[config.mk]
export PLATFORM = asap7
export DESIGN_NAME = slice_accum_pipe
export DESIGN_NICKNAME = d
export VERILOG_FILES = /design/src/rtl/slice_accum_pkg.sv /design/src/rtl/slice_accum_bank.sv /design/src/rtl/slice_accum_pipe.sv
export SDC_FILE = /design/constraint.sdc
export NUM_CORES = 1
export LEC_CHECK = 0
export BUFFER_PORTS_ARGS = -buffer_cell BUFx2_ASAP7_75t_R
export CAP_MARGIN = 20
export CORE_UTILIZATION = 45
export CORNER = TC
export DETAILED_ROUTE_END_ITERATION = 10
export PLACE_DENSITY = 0.74
export SLEW_MARGIN = 20
export SYNTH_ARGS = -nofsm -noshare
export SYNTH_HDL_FRONTEND = slang
export SYNTH_HIERARCHICAL = 1
export SYNTH_MINIMUM_KEEP_SIZE = 0
export SYNTH_SLANG_ARGS = --single-unit
[constraint.sdc]
# times in ps, capacitances in fF
create_clock -name clk -period 620 [get_ports clk]
set_clock_uncertainty 20 [all_clocks]
set_input_delay 31 -clock clk [delete_from_list [all_inputs] [get_ports clk]]
set_output_delay 31 -clock clk [all_outputs]
set_load 5 [all_outputs]
[src/rtl/slice_accum_pkg.sv]
`default_nettype none
// ============================================================================
// Module   : slice_accum_pkg
// Brief    : Shared constants and overflow-resolve helper for slice_accum_pipe.
// Revision : 1.0
// ============================================================================
package slice_accum_pkg;

    localparam int ACC_WRAP = 0;
    localparam int ACC_SAT  = 1;

    typedef enum logic [1:0] {
        RES_NONE = 2'd0,
        RES_WRAP = 2'd1,
        RES_SAT  = 2'd2
    } resolve_e;

    // Takes the three carry bits above ACC_W of an ACC_W+3-bit sum; the low
    // ACC_W bits are the wrapped value, so only the action is returned.
    function automatic resolve_e resolve_ovf(input logic [2:0] carry, input int mode);
        if (carry == 3'b000) begin
            return RES_NONE;
        end else if (mode == ACC_SAT) begin
            return RES_SAT;
        end else begin
            return RES_WRAP;
        end
    endfunction

endpackage
`default_nettype wire

[src/rtl/slice_accum_bank.sv]
`default_nettype none
// ============================================================================
// Module   : slice_accum_bank
// Brief    : Per-channel accumulator registers and sticky overflow flags with
//            one read/modify/write port and a clear port (clear wins first).
// Revision : 1.0
// ============================================================================
module slice_accum_bank
    import slice_accum_pkg::*;
#(
    parameter int ACC_W  = 32,
    parameter int NUM_CH = 4,
    parameter int CH_W   = $clog2(NUM_CH)
) (
    input  logic              clk,
    input  logic              rst,
    input  logic              i_wr_en,
    input  logic [CH_W-1:0]   i_ch,
    input  logic [ACC_W-1:0]  i_wr_data,
    input  logic              i_wr_ovf,
    output logic [ACC_W-1:0]  o_rd_data,
    input  logic              i_clr_en,
    input  logic [CH_W-1:0]   i_clr_ch,
    output logic [NUM_CH-1:0] o_sticky
);

    logic [ACC_W-1:0]  r_acc [NUM_CH];
    logic [NUM_CH-1:0] r_sticky;
    logic              w_clr_hit;
    logic              w_sticky_base;

    // A clear on the channel being updated makes the update see a zero base.
    assign w_clr_hit     = i_clr_en && (i_clr_ch == i_ch);
    assign o_rd_data     = w_clr_hit ? '0 : r_acc[i_ch];
    assign w_sticky_base = w_clr_hit ? 1'b0 : r_sticky[i_ch];
    assign o_sticky      = r_sticky;

    always_ff @(posedge clk or posedge rst) begin
        if (rst) begin
            for (int i = 0; i < NUM_CH; i++) begin
                r_acc[i] <= '0;
            end
            r_sticky <= '0;
        end else begin
            if (i_clr_en) begin
                r_acc[i_clr_ch]    <= '0;
                r_sticky[i_clr_ch] <= 1'b0;
            end
            if (i_wr_en) begin
                r_acc[i_ch]    <= i_wr_data;
                r_sticky[i_ch] <= w_sticky_base | i_wr_ovf;
            end
        end
    end

endmodule
`default_nettype wire

[src/rtl/slice_accum_pipe.sv]
`default_nettype none
// ============================================================================
// Module   : slice_accum_pipe
// Brief    : Two-stage valid/ready slice-and-accumulate engine over NUM_CH
//            channels with wrap or saturate overflow handling.
// Revision : 1.0
// ============================================================================
module slice_accum_pipe
    import slice_accum_pkg::*;
#(
    parameter int DATA_W    = 16,
    parameter int ACC_W     = 32,
    parameter int SLICE_LSB = 4,
    parameter int SLICE_W   = 4,
    parameter int NUM_CH    = 4,
    parameter int SAT_MODE  = ACC_WRAP,
    parameter int CH_W      = $clog2(NUM_CH)
) (
    input  logic              clk,
    input  logic              rst,
    input  logic              in_valid,
    output logic              in_ready,
    input  logic [CH_W-1:0]   in_ch,
    input  logic [DATA_W-1:0] in_bus,
    input  logic              in_gate,
    input  logic [ACC_W-1:0]  in_x,
    input  logic [ACC_W-1:0]  in_y,
    input  logic              clr_valid,
    input  logic [CH_W-1:0]   clr_ch,
    output logic              out_valid,
    input  logic              out_ready,
    output logic [CH_W-1:0]   out_ch,
    output logic [ACC_W-1:0]  out_acc,
    output logic              out_ovf,
    output logic [NUM_CH-1:0] ovf_sticky
);

    localparam int SUM_W = ACC_W + 2;
    localparam int T_W   = ACC_W + 3;

    logic               r_s1_valid;
    logic [CH_W-1:0]    r_s1_ch;
    logic [SUM_W-1:0]   r_s1_sum;
    logic               r_out_valid;
    logic [CH_W-1:0]    r_out_ch;
    logic [ACC_W-1:0]   r_out_acc;
    logic               r_out_ovf;

    logic               w_advance;
    logic               w_accept;
    logic [SLICE_W-1:0] w_gated;
    logic [SUM_W-1:0]   w_sum;
    logic [ACC_W-1:0]   w_acc_rd;
    logic [T_W-1:0]     w_t;
    resolve_e           w_res;
    logic               w_ovf;
    logic [ACC_W-1:0]   w_new_acc;

    assign w_advance = r_s1_valid && (!r_out_valid || out_ready);
    assign in_ready  = !r_s1_valid || w_advance;
    assign w_accept  = in_valid && in_ready;

    assign w_gated = in_gate ? in_bus[SLICE_LSB +: SLICE_W] : '0;
    assign w_sum   = SUM_W'(in_x) + SUM_W'(in_y) + SUM_W'(in_bus) + SUM_W'(w_gated);

    // The accumulator is read and written only here, so same-channel
    // back-to-back updates always see the previous result.
    assign w_t       = T_W'(w_acc_rd) + T_W'(r_s1_sum);
    assign w_res     = resolve_ovf(w_t[T_W-1:ACC_W], SAT_MODE);
    assign w_ovf     = (w_res != RES_NONE);
    assign w_new_acc = (w_res == RES_SAT) ? '1 : w_t[ACC_W-1:0];

    slice_accum_bank #(
        .ACC_W  (ACC_W),
        .NUM_CH (NUM_CH),
        .CH_W   (CH_W)
    ) u_bank (
        .clk       (clk),
        .rst       (rst),
        .i_wr_en   (w_advance),
        .i_ch      (r_s1_ch),
        .i_wr_data (w_new_acc),
        .i_wr_ovf  (w_ovf),
        .o_rd_data (w_acc_rd),
        .i_clr_en  (clr_valid),
        .i_clr_ch  (clr_ch),
        .o_sticky  (ovf_sticky)
    );

    always_ff @(posedge clk or posedge rst) begin
        if (rst) begin
            r_s1_valid <= 1'b0;
            r_s1_ch    <= '0;
            r_s1_sum   <= '0;
        end else if (w_accept) begin
            r_s1_valid <= 1'b1;
            r_s1_ch    <= in_ch;
            r_s1_sum   <= w_sum;
        end else if (w_advance) begin
            r_s1_valid <= 1'b0;
        end
    end

    always_ff @(posedge clk or posedge rst) begin
        if (rst) begin
            r_out_valid <= 1'b0;
            r_out_ch    <= '0;
            r_out_acc   <= '0;
            r_out_ovf   <= 1'b0;
        end else if (w_advance) begin
            r_out_valid <= 1'b1;
            r_out_ch    <= r_s1_ch;
            r_out_acc   <= w_new_acc;
            r_out_ovf   <= w_ovf;
        end else if (out_ready) begin
            r_out_valid <= 1'b0;
        end
    end

    assign out_valid = r_out_valid;
    assign out_ch    = r_out_ch;
    assign out_acc   = r_out_acc;
    assign out_ovf   = r_out_ovf;

endmodule
`default_nettype wire
==> impl_results.html, run 1 <==
<table>
<tr><th>Metric</th><th>Value</th></tr>
<tr><th colspan="2">Critical path</th></tr>
<tr><td>Worst Setup End Kind</td><td>flip-flop</td></tr>
<tr><td>Worst EP required</td><td>659 ps</td></tr>
<tr><td>Crit Reg-Reg Startpoint</td><td>r_s1_ch[1]$_DFFE_PP0P_</td></tr>
<tr><td>Worst Setup Start Kind</td><td>flip-flop</td></tr>
<tr><td>Launch point of the critical path</td><td>r_s1_ch[1]$_DFFE_PP0P_</td></tr>
<tr><td>Crit path DAT</td><td>637 ps</td></tr>
<tr><td>Worst Setup Path Type</td><td>reg -&gt; reg</td></tr>
<tr><td>CP max FO</td><td>20</td></tr>
<tr><th colspan="2">Yosys</th></tr>
<tr><td>Sequential cell area fraction in the yosys report</td><td>35.8%</td></tr>
<tr><td>Most used flip-flop cell after synthesis</td><td>DFFASRHQNx1_ASAP7_75t_R</td></tr>
<tr><td>Async S/R FF share, synth</td><td>100%</td></tr>
<tr><td>Post-synthesis sequential element count</td><td>205</td></tr>
<tr><td>Average size of a mapped cell</td><td>0.135 µm²</td></tr>
<tr><td>Count of synthesis-stage warnings from yosys</td><td>33</td></tr>
<tr><td>Leading area contributor after synthesis</td><td>DFFASRHQNx1_ASAP7_75t_R</td></tr>
<tr><td>Post-Syn Area</td><td>217 µm²</td></tr>
<tr><td>Post-Syn Instances</td><td>1612</td></tr>
<tr><td>Number of unique standard cell types used by synthesis</td><td>40</td></tr>
<tr><td>Ranking of synthesized cells by area</td><td>DFFASRHQNx1_ASAP7_75t_R 36%, XNOR2x2_ASAP7_75t_R 6.9%, INVx1_ASAP7_75t_R 5.7%, AND2x2_ASAP7_75t_R 5.4%, AO22x1_ASAP7_75t_R 5.4%</td></tr>
<tr><td>Yosys top cell area share</td><td>35.8%</td></tr>
<tr><th colspan="2">STA</th></tr>
<tr><td>Minimum clock period after layout</td><td>598 ps</td></tr>
<tr><td>Final TNS setup</td><td>0 ps</td></tr>
<tr><td>Post-route fraction of the period consumed by the critical path</td><td>96.5%</td></tr>
<tr><td>Achievable clock frequency</td><td>1670 MHz</td></tr>
<tr><td>Max Transition Viols Final</td><td>0</td></tr>
<tr><td>Setup violations, final</td><td>0</td></tr>
<tr><td>Setup repair after global routing missed its margin</td><td>true</td></tr>
<tr><td>Measured slew at the worst slew-check pin</td><td>238 ps</td></tr>
<tr><td>Hold slack</td><td>2.89 ps</td></tr>
<tr><td>Number of endpoints with negative hold slack in the final report</td><td>0</td></tr>
<tr><td>Tightest slew margin relative to the limit</td><td>25.5%</td></tr>
<tr><th colspan="2">GRT</th></tr>
<tr><td>Overflow left after global routing</td><td>0</td></tr>
<tr><td>Global-route usage over all layers</td><td>9.72%</td></tr>
<tr><td>Global-route wire length before repair</td><td>7.42 mm</td></tr>
<tr><td>Maximum number of pins on one net before global-route repair</td><td>94</td></tr>
<tr><td>Vias in the first global route</td><td>14300</td></tr>
<tr><th colspan="2">Layout</th></tr>
<tr><td>Number of fillers in the final layout</td><td>2386</td></tr>
<tr><td>Fraction of final layout cells with drive strength greater than 1</td><td>40.3%</td></tr>
<tr><td>Synth-to-layout area growth</td><td>12.4%</td></tr>
<tr><td>Final core utilization</td><td>50.8%</td></tr>
<tr><td>Antenna fix cells</td><td>0</td></tr>
<tr><td>Number of nets in the finished design</td><td>2056</td></tr>
<tr><td>Count of placed standard cells in the final layout, fillers left out</td><td>2108</td></tr>
<tr><th colspan="2">Power and ir drop</th></tr>
<tr><td>Pleak</td><td>164 nW</td></tr>
<tr><td>Maximum ir drop on the vdd rail</td><td>3.85 mV</td></tr>
<tr><td>Design Power</td><td>2.38 mW</td></tr>
<tr><td>Power per unit of standard cell area</td><td>9770 nW/µm²</td></tr>
<tr><th colspan="2">Clock network</th></tr>
<tr><td>Clock root buffer master</td><td>BUFx8_ASAP7_75t_R</td></tr>
<tr><td>Clock sink count</td><td>205</td></tr>
<tr><td>Clock-pin slew of the registers on the worst-case setup and hold paths</td><td>16 ps</td></tr>
<tr><td>Clock Latency Late Sink</td><td>82 ps</td></tr>
<tr><td>Level count of the clock H-tree</td><td>1</td></tr>
<tr><td>Num CTS Buffers</td><td>13</td></tr>
<tr><td>Longest Clk Path Bufs</td><td>3</td></tr>
<tr><td>CTS tree</td><td>built</td></tr>
<tr><th colspan="2">Floorplanning</th></tr>
<tr><td>Total core area</td><td>479 µm²</td></tr>
<tr><td>Initial standard-cell utilization of the core</td><td>45.2%</td></tr>
<tr><td>Die boundary width</td><td>24.0 µm</td></tr>
<tr><td>DIE AREA</td><td>574 µm²</td></tr>
<tr><td>Floorplan row count</td><td>81</td></tr>
<tr><td>Vertical die dimension</td><td>24.0 µm</td></tr>
<tr><td>Boundary pin count</td><td>131</td></tr>
<tr><th colspan="2">Drt</th></tr>
<tr><td>M3 routed WL</td><td>2.28 mm</td></tr>
<tr><td>M4 wirelength from detailed routing</td><td>588 µm</td></tr>
<tr><td>Vias per std cell</td><td>7.36</td></tr>
<tr><td>Drt wl/cell</td><td>2.23 µm</td></tr>
<tr><td>DR vias</td><td>15500</td></tr>
<tr><td>M2 wire length</td><td>1.75 mm</td></tr>
<tr><td>First drt pass iteration count</td><td>4</td></tr>
<tr><td>WL final</td><td>4.70 mm</td></tr>
<tr><td>Number of DRC markers after the initial detailed-route iteration</td><td>356</td></tr>
<tr><td>Remaining antenna violation count after routing</td><td>0</td></tr>
<tr><td>Post-route DRC</td><td>0</td></tr>
<tr><th colspan="2">Placement</th></tr>
<tr><td>Count of port buffers added during placement</td><td>130</td></tr>
<tr><td>Placed insts</td><td>2073</td></tr>
<tr><td>HPWL after DPL</td><td>3.52 mm</td></tr>
<tr><td>Global placement routability congestion</td><td>0.585</td></tr>
<tr><th colspan="2">Hold path</th></tr>
<tr><td>Worst min-delay path startpoint</td><td>in_bus[4]</td></tr>
<tr><td>Type of the most critical hold path</td><td>in -&gt; reg</td></tr>
<tr><th colspan="2">Job</th></tr>
<tr><td>Max-cap viol count</td><td>0</td></tr>
<tr><th colspan="2">Run status</th></tr>
<tr><td>Result of the run</td><td>finished clean</td></tr>
</table>
==> per-layer routing <==
layer / up-vias / global-route usage [%] / share of wire, %
M1: 5749 / - / -
M2: 8621 / 24.5 / 37
M3: 1059 / 19.9 / 48
M4: 84 / 1.65 / 13
M5: 2 / 1.33 / 1.8
M6: 0 / 0 / 0.064
M7: - / 0 / 0
==> registers in the layout (all words and copies together) (netlist names) <==
register         count
r_s1_valid           1
out_valid            1
r_s1_ch              2
out_ch               2
out_ovf              1
u_bank/r_acc       128
u_bank/o_sticky      4
out_acc             32
r_s1_sum            34
==> power breakdown <==
group / internal, mW / switching [mW] / total, mW / leakage (nW)
logic: 0.704 / 0.728 / 1.43 / 124
clock network: 0.139 / 0.135 / 0.274 / 6.48
registers: 0.590 / 0.0847 / 0.674 / 33.5
==> layout by cell type (no fill, tap or decap), types with 57 or more instances in the layout <==
master and count:
OA211x2_ASAP7_75t_R 96, TIEHIx1_ASAP7_75t_R 205, NAND2x1_ASAP7_75t_R 118, DFFASRHQNx1_ASAP7_75t_R 205, AO21x1_ASAP7_75t_R 97, XOR2x2_ASAP7_75t_R 57, AO22x1_ASAP7_75t_R 89, OA21x2_ASAP7_75t_R 87
AND2x2_ASAP7_75t_R 135, INVx1_ASAP7_75t_R 282, BUFx2_ASAP7_75t_R 149, XNOR2x2_ASAP7_75t_R 93
==> cell type report <==
cell class	count	area, µm²	area share (%)
Multi-Input combinational cell	1055	122	49.9
Sequential cell	205	77.7	31.9
Timing Repair Buffer	178	13.8	5.68
Inverter	285	12.5	5.14
Tie cell	205	8.97	3.68
Tap cell	162	4.72	1.94
Clock buffer	16	4.08	1.67
Clock inverter	2	0.175	0.0718
==> through the flow <==
step           setup slack (ps)  instance area, µm²
6_report                   21.8                 244
5_1_grt                    1.42                 244
3_3_place_gp               5.97                 238
4_1_cts                    14.2                 244
3_5_place_dp               3.07                 238
2_1_floorplan             0.871                 226
==> what timing repair did <==
action | 4_1_cts | 5_1_grt
setup buffers | 0 | 0
hold buffers | 17 | 0
setup endpoints to repair | 0 | 12
gates resized for setup | 0 | 3
endpoints found under the hold margin | 113 | 0
==> path summary, 6_finish.rpt <==
check,endpoint,slack [ps],cells after the start
max in group asynchronous,u_bank/r_acc[79]$_DFF_PP0_,415,5
min,r_s1_sum[1]$_DFFE_PP0P_,3,5
max reg2reg,u_bank/o_sticky[0]$_DFF_PP0_,22,19
min reg2reg,r_s1_sum[33]$_DFFE_PP0P_,39,1
max,u_bank/o_sticky[0]$_DFF_PP0_,22,19
min in group asynchronous,out_acc[5]$_DFFE_PP0P_,7,4
==> critical path, cell delays in order (launching register included) <==
cell and delay [ps]:
DFFASRHQNx1_ASAP7_75t_R 63, INVx3_ASAP7_75t_R 16, BUFx6f_ASAP7_75t_R 29, NAND2x1_ASAP7_75t_R 15, OA211x2_ASAP7_75t_R 28, OA21x2_ASAP7_75t_R 24
AND2x2_ASAP7_75t_R 25, FAx1_ASAP7_75t_R 24, MAJx2_ASAP7_75t_R 35, MAJx2_ASAP7_75t_R 30, OA21x2_ASAP7_75t_R 29, OA21x2_ASAP7_75t_R 29
OA211x2_ASAP7_75t_R 39, OAI21x1_ASAP7_75t_R 19, AO21x2_ASAP7_75t_R 27, AO21x1_ASAP7_75t_R 23, AO21x2_ASAP7_75t_R 28, NOR2x1_ASAP7_75t_R 14
AOI22x1_ASAP7_75t_R 25, AO32x1_ASAP7_75t_R 30
==> logic make-up (layout without fill, tap and decap cells) <==
logic type	after synthesis	after routing	share of synthesized area, %
AOI/OAI and AO/OA	457	457	24.2
xor gates and xnor gates	157	157	11.7
adders and majority gates	64	64	4.65
buffers and inverters	350	481	8.01
DFF	205	205	35.8
other	2	205	0.0403
and+or+nand+nor	377	377	15.6
==> synthesized netlist by cell type, types with 3 or more instances <==
| cell | number |
|---|---|
| OAI21x1_ASAP7_75t_R | 11 |
| INVx1_ASAP7_75t_R | 285 |
| XNOR2x1_ASAP7_75t_R | 7 |
| AO21x2_ASAP7_75t_R | 3 |
| XNOR2x2_ASAP7_75t_R | 93 |
| AO22x2_ASAP7_75t_R | 40 |
| NAND2x1_ASAP7_75t_R | 118 |
| OA211x2_ASAP7_75t_R | 96 |
| OR4x1_ASAP7_75t_R | 12 |
| AO22x1_ASAP7_75t_R | 89 |
| AO32x1_ASAP7_75t_R | 5 |
| AND4x1_ASAP7_75t_R | 6 |
| MAJx2_ASAP7_75t_R | 41 |
| AO21x1_ASAP7_75t_R | 99 |
| DFFASRHQNx1_ASAP7_75t_R | 205 |
| OA21x2_ASAP7_75t_R | 87 |
| BUFx3_ASAP7_75t_R | 6 |
| AO221x1_ASAP7_75t_R | 3 |
| OR3x1_ASAP7_75t_R | 20 |
| OR2x2_ASAP7_75t_R | 22 |
| FAx1_ASAP7_75t_R | 23 |
| NAND3x1_ASAP7_75t_R | 8 |
| OA33x2_ASAP7_75t_R | 4 |
| AND3x1_ASAP7_75t_R | 32 |
| AOI21x1_ASAP7_75t_R | 11 |
| NOR2x1_ASAP7_75t_R | 22 |
| AND2x2_ASAP7_75t_R | 135 |
| XOR2x2_ASAP7_75t_R | 57 |
| BUFx2_ASAP7_75t_R | 58 |
No activity file was read; power rests on OpenSTA's default activity.
==> run 2: changes to the inputs <==
--- a/config.mk
+++ b/config.mk
@@ -10,7 +10,7 @@
 export CORE_UTILIZATION = 45
 export CORNER = TC
 export DETAILED_ROUTE_END_ITERATION = 10
-export PLACE_DENSITY = 0.74
+export PLACE_DENSITY = 0.72
 export SLEW_MARGIN = 20
 export SYNTH_ARGS = -nofsm -noshare
 export SYNTH_HDL_FRONTEND = slang
==> constraint.sdc (replaced) <==
# times in ps, capacitances in fF
create_clock -name clk -period 720 [get_ports clk]
set_clock_uncertainty 20 [all_clocks]
set_input_delay 36 -clock clk [delete_from_list [all_inputs] [get_ports clk]]
set_output_delay 36 -clock clk [all_outputs]
set_load 5 [all_outputs]
==> impl_results.html, run 2 (synthesized netlist as in run 1, its figures left out) <==
<table>
<tr><th>Metric</th><th>Value</th></tr>
<tr><th colspan="2">Clock network</th></tr>
<tr><td>CTS tree</td><td>built</td></tr>
<tr><td>Clock Latency Late Sink</td><td>81 ps</td></tr>
<tr><td>Longest Clk Path Bufs</td><td>3</td></tr>
<tr><td>Clock-pin slew of the registers on the worst-case setup and hold paths</td><td>15 ps</td></tr>
<tr><td>Clock root buffer master</td><td>BUFx8_ASAP7_75t_R</td></tr>
<tr><td>Number of buffers inserted by post-CTS setup repair</td><td>0</td></tr>
<tr><td>Resized Gates After CTS</td><td>0</td></tr>
<tr><td>Level count of the clock H-tree</td><td>1</td></tr>
<tr><td>Num CTS Buffers</td><td>13</td></tr>
<tr><td>Clock sink count</td><td>205</td></tr>
<tr><th colspan="2">Critical path</th></tr>
<tr><td>Worst Setup Start Kind</td><td>flip-flop</td></tr>
<tr><td>Slowest stage cell, crit path</td><td>OA211x2_ASAP7_75t_R</td></tr>
<tr><td>Stage delay of the slowest cell on the critical path</td><td>76 ps</td></tr>
<tr><td>Crit path cell chain</td><td>INVx3 &gt; BUFx6f &gt; OA211x2 &gt; OA21x2 &gt; NAND2x1 &gt; AND4x1 &gt; AND2x2 &gt; NAND2x1 &gt; OA211x2 &gt; OAI21x1 &gt; AO21x1 &gt; AO21x1 &gt; AO21x1 &gt; NOR2x1 &gt; AOI22x1 &gt; AO32x1</td></tr>
<tr><td>Worst EP required</td><td>758 ps</td></tr>
<tr><td>Crit path DAT</td><td>716 ps</td></tr>
<tr><td>Worst Setup Path Type</td><td>reg -&gt; reg</td></tr>
<tr><td>Critical path's most frequent cell</td><td>AO21x1_ASAP7_75t_R</td></tr>
<tr><td>Worst Setup End Kind</td><td>flip-flop</td></tr>
<tr><td>CP max FO</td><td>74</td></tr>
<tr><th colspan="2">Layout</th></tr>
<tr><td>Register name with the most flops</td><td>u_bank/r_acc</td></tr>
<tr><td>Number of flip-flops under the largest register name</td><td>128</td></tr>
<tr><td>Top library cells by usage in the layout, fill and taps aside</td><td>282 x INVx1_ASAP7_75t_R, 205 x DFFASRHQNx1_ASAP7_75t_R, 205 x TIEHIx1_ASAP7_75t_R</td></tr>
<tr><td>Count of placed standard cells in the final layout, fillers left out</td><td>2092</td></tr>
<tr><td>Final core utilization</td><td>50.6%</td></tr>
<tr><td>Synth-to-layout area growth</td><td>11.8%</td></tr>
<tr><td>Non-Filler Cell Area, Final</td><td>242 µm²</td></tr>
<tr><td>Number of nets in the finished design</td><td>2038</td></tr>
<tr><td>Antenna fix cells</td><td>0</td></tr>
<tr><td>Leading cell type in the layout, fill and taps excluded</td><td>INVx1_ASAP7_75t_R</td></tr>
<tr><td>Fraction of final layout cells with drive strength greater than 1</td><td>39.7%</td></tr>
<tr><th colspan="2">Power and ir drop</th></tr>
<tr><td>Maximum ir drop on the vdd rail</td><td>4.41 mV</td></tr>
<tr><td>Pleak</td><td>162 nW</td></tr>
<tr><td>Design Power</td><td>2.05 mW</td></tr>
<tr><td>Power per unit of standard cell area</td><td>8460 nW/µm²</td></tr>
<tr><th colspan="2">Drt</th></tr>
<tr><td>WL final</td><td>4.80 mm</td></tr>
<tr><td>Drt wl/cell</td><td>2.29 µm</td></tr>
<tr><td>DR vias</td><td>15600</td></tr>
<tr><td>Vias per std cell</td><td>7.46</td></tr>
<tr><td>Post-route DRC</td><td>0</td></tr>
<tr><td>Remaining antenna violation count after routing</td><td>0</td></tr>
<tr><td>First drt pass iteration count</td><td>4</td></tr>
<tr><td>Number of DRC markers after the initial detailed-route iteration</td><td>426</td></tr>
<tr><th colspan="2">Floorplanning</th></tr>
<tr><td>DIE AREA</td><td>574 µm²</td></tr>
<tr><td>Total core area</td><td>479 µm²</td></tr>
<tr><td>Die boundary width</td><td>24.0 µm</td></tr>
<tr><td>Initial standard-cell utilization of the core</td><td>45.2%</td></tr>
<tr><td>Boundary pin count</td><td>131</td></tr>
<tr><td>Floorplan row count</td><td>81</td></tr>
<tr><td>Vertical die dimension</td><td>24.0 µm</td></tr>
<tr><th colspan="2">GRT</th></tr>
<tr><td>Global-route wire length before repair</td><td>7.48 mm</td></tr>
<tr><td>Vias in the first global route</td><td>14000</td></tr>
<tr><td>Maximum number of pins on one net before global-route repair</td><td>109</td></tr>
<tr><td>Global-route usage over all layers</td><td>9.90%</td></tr>
<tr><td>Overflow left after global routing</td><td>0</td></tr>
<tr><th colspan="2">Run status</th></tr>
<tr><td>Result of the run</td><td>finished with violations</td></tr>
<tr><td>Violated checks</td><td>hold timing</td></tr>
<tr><th colspan="2">STA</th></tr>
<tr><td>Max Transition Viols Final</td><td>0</td></tr>
<tr><td>Final TNS setup</td><td>0 ps</td></tr>
<tr><td>Tightest slew margin relative to the limit</td><td>11.5%</td></tr>
<tr><td>Setup repair after global routing missed its margin</td><td>false</td></tr>
<tr><td>Number of endpoints with negative hold slack in the final report</td><td>3</td></tr>
<tr><td>Post-route fraction of the period consumed by the critical path</td><td>94.2%</td></tr>
<tr><td>Setup slack after layout</td><td>41.8 ps</td></tr>
<tr><td>Achievable clock frequency</td><td>1470 MHz</td></tr>
<tr><td>Hold slack</td><td>-2.08 ps</td></tr>
<tr><td>Minimum clock period after layout</td><td>678 ps</td></tr>
<tr><td>Measured slew at the worst slew-check pin</td><td>283 ps</td></tr>
<tr><td>Setup violations, final</td><td>0</td></tr>
<tr><th colspan="2">Job</th></tr>
<tr><td>Max-cap viol count</td><td>0</td></tr>
<tr><th colspan="2">Placement</th></tr>
<tr><td>Global placement routability congestion</td><td>0.601</td></tr>
<tr><td>Count of port buffers added during placement</td><td>130</td></tr>
<tr><td>HPWL after DPL</td><td>3.53 mm</td></tr>
<tr><td>Placed insts</td><td>2055</td></tr>
<tr><td>Pre-CTS WS</td><td>73.5 ps</td></tr>
<tr><td>Total placed instance area</td><td>236 µm²</td></tr>
<tr><th colspan="2">Hold path</th></tr>
<tr><td>Type of the most critical hold path</td><td>in -&gt; async</td></tr>
</table>
[run 2: changes by cell type in the layout (fill, tap and decap cells not counted)]
cell                 before  now
AO21x1_ASAP7_75t_R       97   99
OR3x2_ASAP7_75t_R         1    0
BUFx12f_ASAP7_75t_R       1    0
BUFx3_ASAP7_75t_R        26    9
BUFx2_ASAP7_75t_R       149  148
OR3x1_ASAP7_75t_R        19   20
AO21x2_ASAP7_75t_R        5    3
BUFx8_ASAP7_75t_R         3    6
[run 2: area by class of cell]
| type | instances | area [µm²] |
|---|---|---|
| fillers | 2523 | 237 |
| multi-input cells | 1055 | 122 |
| flip-flops and latches | 205 | 77.7 |
| inverters | 285 | 12.5 |
| repair buffers | 160 | 12.1 |
| tie cells | 205 | 8.97 |
| well taps | 162 | 4.72 |
| clock buffers | 18 | 4.53 |
| clock inverters | 2 | 0.175 |
[run 2: routing by layer]
layer	part of all wire, %	GRT usage (%)	wire, µm
M6	0	0	0
M5	1.7	1.31	81
M3	48	19.7	2280
M7	0	0	0
M2	38	25.1	1820
M4	13	2.39	611
[run 2: worst max-delay path, delay by kind of cell (launching register included)]
| kind | cells | cell delay, ps |
|---|---|---|
| buffers and inverters | 2 | 58 |
| and+or+nand+nor | 5 | 119 |
| DFF | 1 | 62 |
| AOI/OAI and AO/OA | 9 | 321 |
[run 2: where the power goes]
part / leakage [nW] / internal, mW / total (mW) / switching, mW
clock network: 7.13 / 0.132 / 0.250 / 0.118
registers: 33.5 / 0.508 / 0.582 / 0.0746
logic: 121 / 0.593 / 1.22 / 0.624
total: 162 / 1.23 / 2.05 / 0.817
[run 2: path summary, 6_finish.rpt]
path	start	to	slack, ps	cells past startpoint
worst max-delay path	r_s1_ch[1]$_DFFE_PP0P_	u_bank/o_sticky[2]$_DFF_PP0_	42	16
worst min-delay path	rst	u_bank/r_acc[64]$_DFF_PP0_	-2	5
worst max register to register	r_s1_ch[1]$_DFFE_PP0P_	u_bank/o_sticky[2]$_DFF_PP0_	42	16
worst min register to register	r_s1_sum[33]$_DFFE_PP0P_	r_s1_sum[33]$_DFFE_PP0P_	39	1
max in group asynchronous	rst	out_acc[13]$_DFFE_PP0P_	533	5
min in group clk	in_gate	r_s1_sum[1]$_DFFE_PP0P_	7	5
[run 2: timing repair]
item	in CTS	in global routing
endpoints found under the setup margin	0	0
hold buffers	17	0
endpoints found under the hold margin	70	0
==> run 3: changes to the inputs <==
--- a/config.mk
+++ b/config.mk
@@ -10,7 +10,7 @@
 export CORE_UTILIZATION = 45
 export CORNER = TC
 export DETAILED_ROUTE_END_ITERATION = 10
-export PLACE_DENSITY = 0.72
+export PLACE_DENSITY = 0.7
 export SLEW_MARGIN = 20
 export SYNTH_ARGS = -nofsm -noshare
 export SYNTH_HDL_FRONTEND = slang
==> impl_results.html, run 3 (synthesized netlist as in run 1, its figures left out) <==
<table>
<tr><th>Metric</th><th>Value</th></tr>
<tr><th colspan="2">Critical path</th></tr>
<tr><td>Critical path's most frequent cell</td><td>AO21x1_ASAP7_75t_R</td></tr>
<tr><td>Crit path cell chain</td><td>INVx3 &gt; BUFx6f &gt; OA211x2 &gt; OA21x2 &gt; NAND2x1 &gt; AND4x1 &gt; AND2x2 &gt; NAND2x1 &gt; OA211x2 &gt; OAI21x1 &gt; AO21x1 &gt; AO21x1 &gt; AO21x1 &gt; NOR2x1 &gt; AOI22x1 &gt; AO32x1</td></tr>
<tr><td>Worst Setup End Kind</td><td>flip-flop</td></tr>
<tr><td>Logic depth of the worst register-to-register path</td><td>16</td></tr>
<tr><td>Worst Setup Path Type</td><td>reg -&gt; reg</td></tr>
<tr><td>CP max FO</td><td>78</td></tr>
<tr><td>Worst Setup Start Kind</td><td>flip-flop</td></tr>
<tr><td>Slowest stage cell, crit path</td><td>OA211x2_ASAP7_75t_R</td></tr>
<tr><td>Worst EP required</td><td>760 ps</td></tr>
<tr><td>Stage delay of the slowest cell on the critical path</td><td>76 ps</td></tr>
<tr><td>Crit path DAT</td><td>703 ps</td></tr>
<tr><th colspan="2">Clock network</th></tr>
<tr><td>Clock-pin slew of the registers on the worst-case setup and hold paths</td><td>15 ps</td></tr>
<tr><td>Level count of the clock H-tree</td><td>1</td></tr>
<tr><td>CTS tree</td><td>built</td></tr>
<tr><td>Clock sink count</td><td>205</td></tr>
<tr><td>Resized Gates After CTS</td><td>0</td></tr>
<tr><td>Clock root buffer master</td><td>BUFx8_ASAP7_75t_R</td></tr>
<tr><td>Clock Latency Late Sink</td><td>82 ps</td></tr>
<tr><td>Longest Clk Path Bufs</td><td>3</td></tr>
<tr><td>Num CTS Buffers</td><td>13</td></tr>
<tr><td>Number of buffers inserted by post-CTS setup repair</td><td>0</td></tr>
<tr><th colspan="2">Layout</th></tr>
<tr><td>Fraction of final layout cells with drive strength greater than 1</td><td>39.9%</td></tr>
<tr><td>Number of nets in the finished design</td><td>2046</td></tr>
<tr><td>Area taken by multi-input logic gates</td><td>122 µm²</td></tr>
<tr><td>Top library cells by usage in the layout, fill and taps aside</td><td>282 x INVx1_ASAP7_75t_R, 205 x DFFASRHQNx1_ASAP7_75t_R, 205 x TIEHIx1_ASAP7_75t_R</td></tr>
<tr><td>Number of flip-flops under the largest register name</td><td>128</td></tr>
<tr><td>Synth-to-layout area growth</td><td>12.5%</td></tr>
<tr><td>Leading cell type in the layout, fill and taps excluded</td><td>INVx1_ASAP7_75t_R</td></tr>
<tr><td>Register name with the most flops</td><td>u_bank/r_acc</td></tr>
<tr><td>Antenna fix cells</td><td>0</td></tr>
<tr><td>Storage cell area</td><td>77.7 µm²</td></tr>
<tr><td>Number of fillers in the final layout</td><td>2449</td></tr>
<tr><th colspan="2">STA</th></tr>
<tr><td>Measured slew at the worst slew-check pin</td><td>244 ps</td></tr>
<tr><td>Minimum clock period after layout</td><td>663 ps</td></tr>
<tr><td>Tightest slew margin relative to the limit</td><td>23.8%</td></tr>
<tr><td>Post-route fraction of the period consumed by the critical path</td><td>92.0%</td></tr>
<tr><td>Achievable clock frequency</td><td>1510 MHz</td></tr>
<tr><td>Number of endpoints with negative hold slack in the final report</td><td>0</td></tr>
<tr><td>Max Transition Viols Final</td><td>0</td></tr>
<tr><td>Setup violations, final</td><td>0</td></tr>
<tr><td>Setup repair after global routing missed its margin</td><td>false</td></tr>
<tr><td>Final TNS setup</td><td>0 ps</td></tr>
<tr><th colspan="2">Drt</th></tr>
<tr><td>Number of DRC markers after the initial detailed-route iteration</td><td>360</td></tr>
<tr><td>First drt pass iteration count</td><td>4</td></tr>
<tr><td>Vias per std cell</td><td>7.32</td></tr>
<tr><td>DR vias</td><td>15400</td></tr>
<tr><td>Drt wl/cell</td><td>2.22 µm</td></tr>
<tr><td>WL final</td><td>4.66 mm</td></tr>
<tr><td>Remaining antenna violation count after routing</td><td>0</td></tr>
<tr><td>Post-route DRC</td><td>0</td></tr>
<tr><th colspan="2">Placement</th></tr>
<tr><td>Count of port buffers added during placement</td><td>130</td></tr>
<tr><td>HPWL after DPL</td><td>3.44 mm</td></tr>
<tr><td>Global placement routability congestion</td><td>0.589</td></tr>
<tr><th colspan="2">Power and ir drop</th></tr>
<tr><td>Power per unit of standard cell area</td><td>8390 nW/µm²</td></tr>
<tr><td>Maximum ir drop on the vdd rail</td><td>3.67 mV</td></tr>
<tr><td>Pleak</td><td>164 nW</td></tr>
<tr><td>Design Power</td><td>2.05 mW</td></tr>
<tr><th colspan="2">Floorplanning</th></tr>
<tr><td>Boundary pin count</td><td>131</td></tr>
<tr><td>Die boundary width</td><td>24.0 µm</td></tr>
<tr><td>Total core area</td><td>479 µm²</td></tr>
<tr><td>Vertical die dimension</td><td>24.0 µm</td></tr>
<tr><td>Floorplan row count</td><td>81</td></tr>
<tr><td>DIE AREA</td><td>574 µm²</td></tr>
<tr><td>Initial standard-cell utilization of the core</td><td>45.2%</td></tr>
<tr><th colspan="2">Job</th></tr>
<tr><td>Max-cap viol count</td><td>0</td></tr>
<tr><th colspan="2">GRT</th></tr>
<tr><td>Global-route wire length before repair</td><td>7.29 mm</td></tr>
<tr><td>Global-route usage over all layers</td><td>9.59%</td></tr>
<tr><td>Vias in the first global route</td><td>14100</td></tr>
<tr><td>Overflow left after global routing</td><td>0</td></tr>
<tr><td>Maximum number of pins on one net before global-route repair</td><td>114</td></tr>
<tr><th colspan="2">Run status</th></tr>
<tr><td>Result of the run</td><td>finished clean</td></tr>
<tr><th colspan="2">Hold path</th></tr>
<tr><td>WHS Path Cells</td><td>5</td></tr>
<tr><td>Type of the most critical hold path</td><td>in -&gt; reg</td></tr>
</table>
==> run 3: cell count changes in the layout (fill, tap and decap cells not counted), sizes merged <==
cell / delta
BUF: +7
==> run 3: worst paths after layout <==
kind,start,slack (ps),endpoint
setup / recovery,r_s1_ch[1]$_DFFE_PP0P_,57,u_bank/o_sticky[2]$_DFF_PP0_
hold / removal,in_gate,8,r_s1_sum[1]$_DFFE_PP0P_
setup reg to reg,r_s1_ch[1]$_DFFE_PP0P_,57,u_bank/o_sticky[2]$_DFF_PP0_
hold reg to reg,r_s1_sum[33]$_DFFE_PP0P_,39,r_s1_sum[33]$_DFFE_PP0P_
max in group asynchronous,rst,527,u_bank/r_acc[50]$_DFF_PP0_
min in group asynchronous,rst,14,out_ch[1]$_DFFE_PP0P_
==> run 3: area by class of cell <==
type                       count  area share [%]
clock buffer                  17            1.83
inverter                     285            5.14
multi-input combinational   1055            49.9
tie                          205            3.68
tap                          162            1.94
timing repair buffer         168            5.61
clock inverter                 2          0.0777
sequential                   205            31.9
==> run 3: per-layer routing <==
metal / GRT usage, % / wire length [µm] / part of all wire (%)
M6: 0 / 5 / 0.11
M5: 1.48 / 99 / 2.1
M4: 2.18 / 573 / 12
M3: 19.1 / 2210 / 47
M7: 0 / 0 / 0
M2: 24.2 / 1770 / 38
==> run 3: where the power goes <==
group	switching [mW]	internal [mW]	leakage (nW)	total [mW]
Combinational	0.624	0.596	124	1.22
Sequential	0.0733	0.508	33.5	0.581
Clock	0.116	0.131	7.09	0.247
Total	0.813	1.23	164	2.05
==> run 3: critical path: cells and delay by family, from the launching register on <==
kind / cells / cell delay [ps]
compound gates: 9 / 326
simple gates: 5 / 117
flops: 1 / 62
buf+inv: 2 / 44
==> run 3: metrics by stage <==
stage | util, % | instance area (µm²) | setup WS (ps) | hold slack, ps | cells
after floorplan | - | 226 | 92.8 | 12.8 | 1815
after global placement | 49.3 | 237 | 77.5 | 33.1 | 2056
after detailed placement | 49.3 | 237 | 73.3 | 33.5 | 2056
after CTS | 50.6 | 242 | 75.8 | 3.66 | 2092
after global routing | 50.9 | 244 | 50.6 | 6.74 | 2099
final | 50.9 | 244 | 57.5 | 8.02 | 2099
==> run 3: timing repair <==
item                                   in CTS  in global routing
hold buffers                               17                  2
setup endpoints to repair                   0                  0
endpoints found under the hold margin      32                 15
